[config.mk]
export PLATFORM = ihp-sg13g2
export DESIGN_NAME = captura_resultado_red
export DESIGN_NICKNAME = d
export VERILOG_FILES = /design/src/rtl/captura_resultado_red.sv
export SDC_FILE = /design/constraint.sdc
export NUM_CORES = 1
export LEC_CHECK = 0
export ABC_AREA = 1
export BUFFER_PORTS_ARGS = -buffer_cell sg13g2_buf_1
export CAP_MARGIN = 20
export CORE_ASPECT_RATIO = 1.5
export CORE_UTILIZATION = 30
export CTS_BUF_LIST = sg13g2_buf_2
export DETAILED_ROUTE_END_ITERATION = 16
export PLACE_DENSITY_LB_ADDON = 0.2
export SLEW_MARGIN = 20
export SYNTH_ARGS = -nofsm -noshare
export SYNTH_HDL_FRONTEND = slang
export SYNTH_SLANG_ARGS = --single-unit
[constraint.sdc]
create_clock -name Clk -period 2.85 [get_ports Clk]
set_input_delay 0.285 -clock Clk [delete_from_list [all_inputs] [get_ports Clk]]
set_output_delay 0.285 -clock Clk [all_outputs]
set_load 0.02 [all_outputs]
[src/rtl/captura_resultado_red.sv]
// captura_resultado_red: host-command decode, NN start/wait control with timeout,
// and rescale/saturate capture of the accumulator into the ready/error/result
// registers presented by the status read mux.
module captura_resultado_red #(
   parameter int Width         = 24,
   parameter int AccWidth      = 48,
   parameter int FracBits      = 10,
   parameter int TimeoutCycles = 1023,
   parameter int TimeoutBits   = 10
) (
   input  logic                       Clk,
   input  logic                       Reset,
   input  logic                       Write,
   input  logic [8:0]                 Address,
   input  logic [Width-1:0]           WrDato,
   input  logic                       DoneRed,
   input  logic signed [AccWidth-1:0] AccDato,
   input  logic                       OverflowRed,
   output logic                       StartRed,
   output logic                       Busy,
   output logic                       ListoOut,
   output logic                       ErrorOut,
   output logic [Width-1:0]           DatoOut
);

   typedef enum logic [1:0] {
      ST_IDLE  = 2'd0,
      ST_START = 2'd1,
      ST_WAIT  = 2'd2,
      ST_DONE  = 2'd3
   } state_t;

   // Saturation bounds expressed at accumulator width so the compare is signed and lossless.
   localparam logic signed [AccWidth-1:0] SAT_MAX =
      {{(AccWidth-Width+1){1'b0}}, {(Width-1){1'b1}}};
   localparam logic signed [AccWidth-1:0] SAT_MIN =
      {{(AccWidth-Width+1){1'b1}}, {(Width-1){1'b0}}};
   localparam logic [Width-1:0] DATO_MAX = {1'b0, {(Width-1){1'b1}}};
   localparam logic [Width-1:0] DATO_MIN = {1'b1, {(Width-1){1'b0}}};
   localparam logic [TimeoutBits-1:0] TIMEOUT_LAST = TimeoutBits'(TimeoutCycles - 1);

   state_t                      state_r;
   logic [TimeoutBits-1:0]      count_r;
   logic                        wr_start_s;
   logic                        clr_listo_s;
   logic                        clr_err_s;
   logic signed [AccWidth-1:0]  shifted_s;
   logic [Width-1:0]            sat_dato_s;
   logic                        sat_err_s;
   logic                        unused_wrdato_s;

   // Only bit 0 of the host data carries meaning (the start flag).
   assign unused_wrdato_s = ^WrDato[Width-1:1];

   // Host command decode; commands only exist while the write strobe is high.
   always_comb begin
      wr_start_s  = 1'b0;
      clr_listo_s = 1'b0;
      clr_err_s   = 1'b0;
      if (Write) begin
         wr_start_s  = (Address == 9'h002) && WrDato[0];
         clr_listo_s = (Address == 9'h000);
         clr_err_s   = (Address == 9'h004);
      end else begin
         wr_start_s  = 1'b0;
         clr_listo_s = 1'b0;
         clr_err_s   = 1'b0;
      end
   end

   // Drop fractional bits and clamp the result into the signed Width range.
   always_comb begin
      shifted_s  = AccDato >>> FracBits;
      sat_dato_s = shifted_s[Width-1:0];
      sat_err_s  = 1'b0;
      if (shifted_s > SAT_MAX) begin
         sat_dato_s = DATO_MAX;
         sat_err_s  = 1'b1;
      end else if (shifted_s < SAT_MIN) begin
         sat_dato_s = DATO_MIN;
         sat_err_s  = 1'b1;
      end else begin
         sat_dato_s = shifted_s[Width-1:0];
         sat_err_s  = 1'b0;
      end
   end

   // Control FSM with registered outputs; later assignments give completion priority over clears.
   always_ff @(posedge Clk) begin
      if (Reset) begin
         state_r  <= ST_IDLE;
         count_r  <= '0;
         StartRed <= 1'b0;
         Busy     <= 1'b0;
         ListoOut <= 1'b0;
         ErrorOut <= 1'b0;
         DatoOut  <= '0;
      end else begin
         StartRed <= 1'b0;
         if (clr_err_s) begin
            ErrorOut <= 1'b0;
         end
         if (clr_listo_s) begin
            ListoOut <= 1'b0;
         end
         case (state_r)
            ST_IDLE, ST_DONE: begin
               if (wr_start_s) begin
                  ListoOut <= 1'b0;
                  StartRed <= 1'b1;
                  Busy     <= 1'b1;
                  state_r  <= ST_START;
               end
            end
            ST_START: begin
               count_r <= '0;
               state_r <= ST_WAIT;
            end
            ST_WAIT: begin
               if (DoneRed) begin
                  DatoOut  <= sat_dato_s;
                  ListoOut <= 1'b1;
                  if (sat_err_s || OverflowRed) begin
                     ErrorOut <= 1'b1;
                  end
                  Busy    <= 1'b0;
                  state_r <= ST_DONE;
               end else if (count_r == TIMEOUT_LAST) begin
                  DatoOut  <= '0;
                  ErrorOut <= 1'b1;
                  ListoOut <= 1'b1;
                  Busy     <= 1'b0;
                  state_r  <= ST_DONE;
               end else begin
                  count_r <= count_r + TimeoutBits'(1);
               end
            end
            default: begin
               Busy    <= 1'b0;
               state_r <= ST_IDLE;
            end
         endcase
      end
   end

endmodule
==> results.cfg, run 1 <==
[sta]
fin_tns_setup_ps = 0
worstMarginPinSlew_ps = 292
setup_slack_ps = 1400
drv_slew = 0
min_period_over_period_pct = 51.0
rsz0062_at_grt = no
drv_fanout = 0
relSlewSlack_pct = 88.4
setup_viol = 0
final_hold_viol_count = 0
fin_skew_ps = 7.59
period_needed_ps = 1450
fmax_mhz = 688

[cts]
cts.repair.resized = 0
numCtsBuffers = 9
cts.clk_slew.worst_paths_ps = 60
cts.htree.levels = 3
ctsHoldBuffers = 0
post-cts-setup-buffers = 0
clk_latency_ps = 260
clkSinkCount = 40
cts_tree = built
clock_path_buffers = 2
root_buffer = buf_2

[placed_design]
post-place-ws_ps = 1230
portBuffers = 80
dp_hpwl_um = 7180
place_congestion = 0.510

[layout]
syn_to_final_growth_pct = 22.4
mostFrequentLayoutCells = 98 x buf_1, 54 x nand2_1, 40 x dfrbpq_1, 40 x tiehi
fin_nets = 511
final_common_cell = buf_1
layout-drive-gt1-share_pct = 6.86
diodes = 0
fill_cells = 906

[drt]
routed_wl_um = 8690
wl_metal2_um = 5290
wl_per_cell_um = 20.5
wl_metal4_um = 146
routed_via_density = 4.88
drc = 0
drt_iter0_drc = 99
vias = 2064
detail_route.first_pass.iterations = 4
antenna_left = 0
route.metal3.wl_um = 3260
top_layer = Metal4

[setup_path]
crit_path_top_delay_cell = dfrbpq_1
crit_path_end_kind = flop
reg2reg_from = count_r[7]$_SDFFE_PP0P_
crit_path_start_kind = flop
rrSetupSlack_ps = 1400
reg2reg_to = DatoOut[2]$_SDFFE_PP0P_
crit_required_ps = 2990
crit_chain = nand2_2 > nor2_2 > nand3_1 > nand2_1 > nand2_2 > buf_1 > buf_1 > buf_1 > nand2_1 > a21oi_1
worst_path_most_repeated_cell = buf_1
cpPeakStageDelay_ps = 240
crit_fanout = 8
worstSetupStartpoint = count_r[7]$_SDFFE_PP0P_
rr_worst_depth = 10
crit_family = simple AND/OR/NAND/NOR gates
worstSetupPathType = reg2reg
path_buf_inv = 3
arrival_ps = 1590

[floorplanning]
core_area_um2 = 13300
die_area_um2 = 23200
die_h_um = 178
io_pins = 114
row_count = 37
die_x_um = 130
taps = 0
start_util_pct = 30.8

[logic_synthesis]
yosysWarnings = 1
netlist_area_um2 = 4100
synth_area_per_cell_um2 = 14.2
synth_top_cell_area_share_pct = 47.8
synth-seq-cells = 40
ys_seq_area_share_pct = 47.8
yosysUniqueCellTypes = 23
syn-instance-count = 289
synth_area_leaders = dfrbpq_1 48%, nand2_1 9.6%, a21oi_1 7.8%
synth.largest_area_cell = dfrbpq_1

[run_status]
status = complete, no violations

[pwr]
p_per_area_nw_per_um2 = 245
peakVddDrop_mv = 1.52
p_total_uw = 1230
p_leak_uw = 0.520

[global_route]
grt_pass1_vias = 2133
grt_max_degree = 9
grt_pass1_wl_um = 13600
overflow = 0
grt_antenna_before_repair = 0
grt_use_total_pct = 5.39

[hold_path]
hold_end = StartRed$_SDFF_PP0_
hold_path_depth = 2
hold_path_startpoint = Reset
hp-class = in2reg

[job]
cap_violations = 0
-- worst max-delay path by stage --
stage	to	cells past startpoint	slack, ps
2_1_floorplan	DatoOut[0]$_SDFFE_PP0P_	9	1840
3_3_place_gp	DatoOut[6]$_SDFFE_PP0P_	12	1270
3_5_place_dp	DatoOut[2]$_SDFFE_PP0P_	12	1230
4_1_cts	DatoOut[2]$_SDFFE_PP0P_	10	1380
5_1_grt	DatoOut[5]$_SDFFE_PP0P_	10	1240
6_report	DatoOut[2]$_SDFFE_PP0P_	10	1400
-- logic make-up (layout without fill, tap and decap cells) --
group / Yosys count / in the layout / synth area share (%)
AO/OA/AOI/OAI: 40 / 40 / 8.95
buffers and inverters: 31 / 126 / 6.60
flip-flops: 40 / 40 / 47.8
other: 1 / 40 / 0.177
AND/OR/NAND/NOR: 177 / 177 / 36.4
-- per-layer routing --
metal | vias to the layer above | track usage, %
Metal5 | - | 0
Metal4 | 0 | 0
Metal3 | 15 | 7.14
Metal2 | 853 | 15.7
Metal1 | 1196 | -
-- power breakdown --
| group | switching, µW | internal, µW |
|---|---|---|
| clock network | 123 | 62.3 |
| registers | 13.3 | 806 |
| logic | 147 | 76.4 |
| total | 284 | 944 |
-- registers in the layout, indices dropped and copies added, names as in the netlist --
name / count
state_r: 2
Busy: 1
DatoOut: 24
ListoOut: 1
StartRed: 1
ErrorOut: 1
count_r: 10
-- synth_stat cells (all sizes together) --
cell type  number
dfrbpq         40
tiehi           1
nor2b           4
o21ai           4
nor2           36
nor3            3
nand3b          1
inv            19
a21oi          35
buf            12
nand4           2
nand2b         30
nand3          35
a21o            1
nand2          66
-- through the flow --
| step | cell area (µm²) | std cells | hold slack (ps) | utilization (%) |
|---|---|---|---|---|
| 3_5_place_dp | 4930 | 414 | 294 | 37.1 |
| 3_3_place_gp | 4930 | 414 | 290 | 37.1 |
| 2_1_floorplan | 4380 | 328 | 271 | - |
| 6_report | 5020 | 423 | 217 | 37.7 |
| 5_1_grt | 5020 | 423 | 202 | 37.7 |
| 4_1_cts | 5020 | 423 | 204 | 37.7 |
-- final cells by class --
type	instances	area, µm²	area share [%]
Multi-Input combinational cell	217	1860	37.1
Tie cell	40	290	5.79
Inverter	19	112	2.24
Clock buffer	9	81.6	1.63
Timing Repair Buffer	98	711	14.2
Sequential cell	40	1960	39.1
No activity file was read; power rests on OpenSTA's default activity.
==> inputs of run 2 (changes only) <==
- clock period: 2.85 -> 1.5 ns (I/O delays scaled with it)
==> run 2 against run 1 <==
Power up 91%. Die area did not move. Clock power increased by 90%. Clock skew is essentially flat. Final area increased by 0.43%. Non-clock buffer count up 3. Largest power group unchanged.
==> results.cfg, run 2 (synthesis results as in run 1) <==
[run_status]
status = complete, no violations

[floorplanning]
die_h_um = 178
die_area_um2 = 23200
core_area_um2 = 13300
row_count = 37
taps = 0
start_util_pct = 30.8
io_pins = 114
die_x_um = 130

[pwr]
p_total_uw = 2340
p_leak_uw = 0.515
p_per_area_nw_per_um2 = 465
peakVddDrop_mv = 12.4

[cts]
post-cts-setup-buffers = 0
numCtsBuffers = 9
clk_latency_ps = 260
ctsHoldBuffers = 0
cts_tree = built
cts.repair.resized = 0
cts.htree.levels = 3
cts.clk_slew.worst_paths_ps = 70
root_buffer = buf_2
clkSinkCount = 40
clock_path_buffers = 2

[setup_path]
path_buf_inv = 1
crit_fanout = 8
arrival_ps = 1310
crit_path_top_delay_cell = dfrbpq_1
crit_path_end_kind = flop
crit_family = simple AND/OR/NAND/NOR gates
crit_chain = nand2_1 > nor2_1 > nand3_1 > nand2_1 > nand2_2 > buf_1 > nor2_1 > nand2_1 > nand2_1
worst_path_most_repeated_cell = nand2_1
crit_required_ps = 1650
cpPeakStageDelay_ps = 240
crit_path_start_kind = flop
worstSetupPathType = reg2reg

[drt]
antenna_left = 0
drt_iter0_drc = 66
routed_wl_um = 8920
routed_via_density = 5.04
vias = 2146
drc = 0
detail_route.first_pass.iterations = 4
wl_per_cell_um = 20.9

[layout]
fin_nets = 514
layout-drive-gt1-share_pct = 6.81
syn_to_final_growth_pct = 22.9
stdcell_area_um2 = 5040
fill_cells = 923
diodes = 0
final_common_cell = buf_1
largest_register_ffs = 24
multiInputGateArea_um2 = 1860
mostFrequentLayoutCells = 101 x buf_1, 54 x nand2_1, 40 x dfrbpq_1, 40 x tiehi
seqCellArea_um2 = 1960
reg.largest.list = DatoOut: 24 flops, count_r: 10 flops, state_r: 2 flops
regMostFlops = DatoOut

[sta]
drv_fanout = 0
rsz0062_at_grt = no
fin_skew_ps = 7.20
setup_viol = 0
relSlewSlack_pct = 89.3
final_hold_viol_count = 0
worstMarginPinSlew_ps = 267
fmax_mhz = 863
min_period_over_period_pct = 77.3
period_needed_ps = 1160
drv_slew = 0
fin_tns_setup_ps = 0
whs_ps = 83.7
setup_slack_ps = 341

[global_route]
grt_use_total_pct = 5.57
grt_pass1_vias = 2157
grt_antenna_before_repair = 0
grt_pass1_wl_um = 13900
overflow = 0
grt_max_degree = 9

[placed_design]
place_congestion = 0.525
post-place-ws_ps = 299
dp_hpwl_um = 7400
portBuffers = 80
placed_cell_area_um2 = 4960

[job]
cap_violations = 0

[hold_path]
hp-class = in2reg
[run 2: cell types whose count changed in the layout (fill, tap and decap cells not counted), sizes merged]
cell	before	now
buf	107	110
[run 2: worst min-delay path: cells and delay by family]
| kind | cells | cell delay [ps] |
|---|---|---|
| buf+inv | 1 | 60 |
| simple gates | 1 | 50 |
| compound gates | 1 | 60 |
[run 2: report_power, final]
part           total [µW]  internal (µW)  switching, µW
clock                 353            118            234
combinational         433            146            286
sequential           1560           1530           26.5
total                2340           1800            547
[run 2: cell type report]
class,count,area share (%)
repair buffers,101,14.6
tie cells,40,5.76
clock buffers,9,1.62
inverters,19,2.23
multi-input cells,217,36.9
flip-flops and latches,40,38.9
[run 2: layer usage]
layer	global-route usage [%]	vias to the layer above	wire length, µm
Metal1	-	1204	-
Metal2	16.1	913	5510
Metal3	7.20	29	3250
Metal4	0.269	0	163
Metal5	0	-	0
[run 2: final timing paths]
kind | to | cells after the start | slack, ps | start
worst max register to register | ErrorOut$_SDFF_PP0_ | 9 | 340 | count_r[8]$_SDFFE_PP0P_
worst max-delay path | ErrorOut$_SDFF_PP0_ | 9 | 340 | count_r[8]$_SDFFE_PP0P_
worst min-delay path | DatoOut[23]$_SDFFE_PP0P_ | 3 | 80 | DoneRed
worst min register to register | count_r[6]$_SDFFE_PP0P_ | 2 | 300 | count_r[6]$_SDFFE_PP0P_
[run 2: metrics by stage]
stage               util, %  std cells
global route           37.9        426
finish                 37.9        426
floorplan                 -        328
global placement       37.3        417
detailed placement     37.3        417
CTS                    37.9        426
==> inputs of run 3 (changes only) <==
- clock period: 1.5 -> 0.9 ns (I/O delays scaled with it)
==> run 3 against run 2 <==
The flow now finishes with violations (setup timing). First-iteration DRC count shrank 23%. Global-route usage is 0.22 points higher. Setup slack got worse by 430 ps. Power grew 86%. Largest power group unchanged.
==> results.cfg, run 3 (synthesis results as in run 1) <==
[layout]
layout-drive-gt1-share_pct = 26.5
multiInputGateArea_um2 = 2150
syn_to_final_growth_pct = 47.3
instances_no_fill = 476
final_common_cell = buf_1
utilization_pct = 45.4
reg.largest.list = DatoOut: 24 flops, count_r: 10 flops, state_r: 2 flops
seqCellArea_um2 = 1970
fill_cells = 897
largest_register_ffs = 24
fin_nets = 564
regMostFlops = DatoOut
diodes = 0
mostFrequentLayoutCells = 125 x buf_1, 41 x nand2_2, 40 x tiehi

[cts]
clock_path_buffers = 2
numCtsBuffers = 9
clk_latency_ps = 260
cts.clk_slew.worst_paths_ps = 60
cts.htree.levels = 3
cts_tree = built
clkSinkCount = 40
root_buffer = buf_2

[drt]
route.metal3.wl_um = 3330
routed_wl_um = 9540
antenna_left = 0
routed_via_density = 4.70
drt_iter0_drc = 51
wl_metal4_um = 134
vias = 2239
wl_metal2_um = 6070
detail_route.first_pass.iterations = 4
drc = 0
wl_per_cell_um = 20.0

[run_status]
status = finished with violations
violations = setup timing

[floorplanning]
die_area_um2 = 23200
taps = 0
die_x_um = 130
io_pins = 114
die_h_um = 178
core_area_um2 = 13300
row_count = 37
start_util_pct = 30.8

[placed_design]
dp_hpwl_um = 7730
place_congestion = 0.531
portBuffers = 80
dp_cells = 459
post-place-ws_ps = -103

[sta]
setup_viol = 37
whs_ps = 37.9
relSlewSlack_pct = 90.5
setup_slack_ps = -93.0
period_needed_ps = 993
rsz0062_at_grt = yes
worstMarginPinSlew_ps = 238
drv_fanout = 0
fmax_mhz = 1010
final_hold_viol_count = 0
min_period_over_period_pct = 110
drv_slew = 0
fin_skew_ps = 10.8

[pwr]
p_per_area_nw_per_um2 = 722
peakVddDrop_mv = 7.27
p_leak_uw = 0.465

[hold_path]
hp-class = in2reg

[job]
cap_violations = 0

[setup_path]
worstSetupPathType = reg2reg
crit_path_end_kind = flop
crit_path_start_kind = flop
arrival_ps = 1130
crit_required_ps = 1040
crit_fanout = 4

[global_route]
grt_max_degree = 9
grt_antenna_before_repair = 0
grt_use_total_pct = 5.79
grt_pass1_wl_um = 14900
grt_pass1_vias = 2393
overflow = 0
## run 3: cell types whose count changed in the layout (fill, tap and decap cells not counted), moves of 2 or more
cell / previous run / this run
nor2_2: 4 / 9
a21oi_1: 35 / 7
buf_4: 0 / 2
buf_8: 0 / 11
a21oi_2: 0 / 28
buf_16: 0 / 3
nor2_1: 32 / 27
buf_2: 9 / 18
dfrbpq_1: 40 / 32
nand2_2: 12 / 41
nand2_1: 54 / 25
buf_1: 101 / 125
dfrbpq_2: 0 / 8
## run 3: layer usage
| layer | vias up | share of wire (%) | track usage, % |
|---|---|---|---|
| Metal5 | - | 0 | 0 |
| Metal4 | 0 | 1.4 | 0 |
| Metal2 | 915 | 64 | 17.0 |
| Metal3 | 24 | 35 | 7.50 |
| Metal1 | 1300 | - | - |
## run 3: final timing paths
path / slack (ps) / cells past startpoint / startpoint / endpoint
setup / recovery: -90 / 7 / count_r[1]$_SDFFE_PP0P_ / count_r[2]$_SDFFE_PP0P_
hold / removal: 40 / 3 / AccDato[47] / DatoOut[23]$_SDFFE_PP0P_
setup reg to reg: -90 / 7 / count_r[1]$_SDFFE_PP0P_ / count_r[2]$_SDFFE_PP0P_
hold reg to reg: 300 / 2 / DatoOut[0]$_SDFFE_PP0P_ / DatoOut[0]$_SDFFE_PP0P_
## run 3: power by group
group | switching [µW] | internal [µW]
combinational | 612 | 548
clock | 394 | 197
sequential | 47.8 | 2560
## run 3: stage by stage
stage / total power [µW] / setup TNS [ps] / cell area, µm²
after floorplan: 3150 / 0 / 4380
after global placement: 3530 / -2160 / 5410
after detailed placement: 3530 / -2860 / 5410
after CTS: 4320 / -2520 / 5890
after global routing: 4580 / -5290 / 6030
final: 4360 / -2770 / 6030
## run 3: worst max-delay path, stage by stage, from the launching register on
cell and delay, ps:
dfrbpq_1 190, nor2b_1 130, nand3_1 140, nand3_1 80
nand2_2 110, buf_2 120, nand3_1 40, a21oi_1 60
## run 3: what timing repair did
item / CTS / global route
resized for setup: 68 / 24
pin swaps: 38 / 11
setup buffers: 5 / 2
setup endpoints to repair: 38 / 40
hold endpoints to repair: 0 / 1
hold buffers: 0 / 1
## run 3: area by class of cell
type	instances	share of cell area [%]
Tie cell	40	4.81
Multi-Input combinational cell	217	35.6
Timing Repair Buffer	151	23.7
Inverter	19	1.86
Sequential cell	40	32.7
Clock buffer	9	1.35
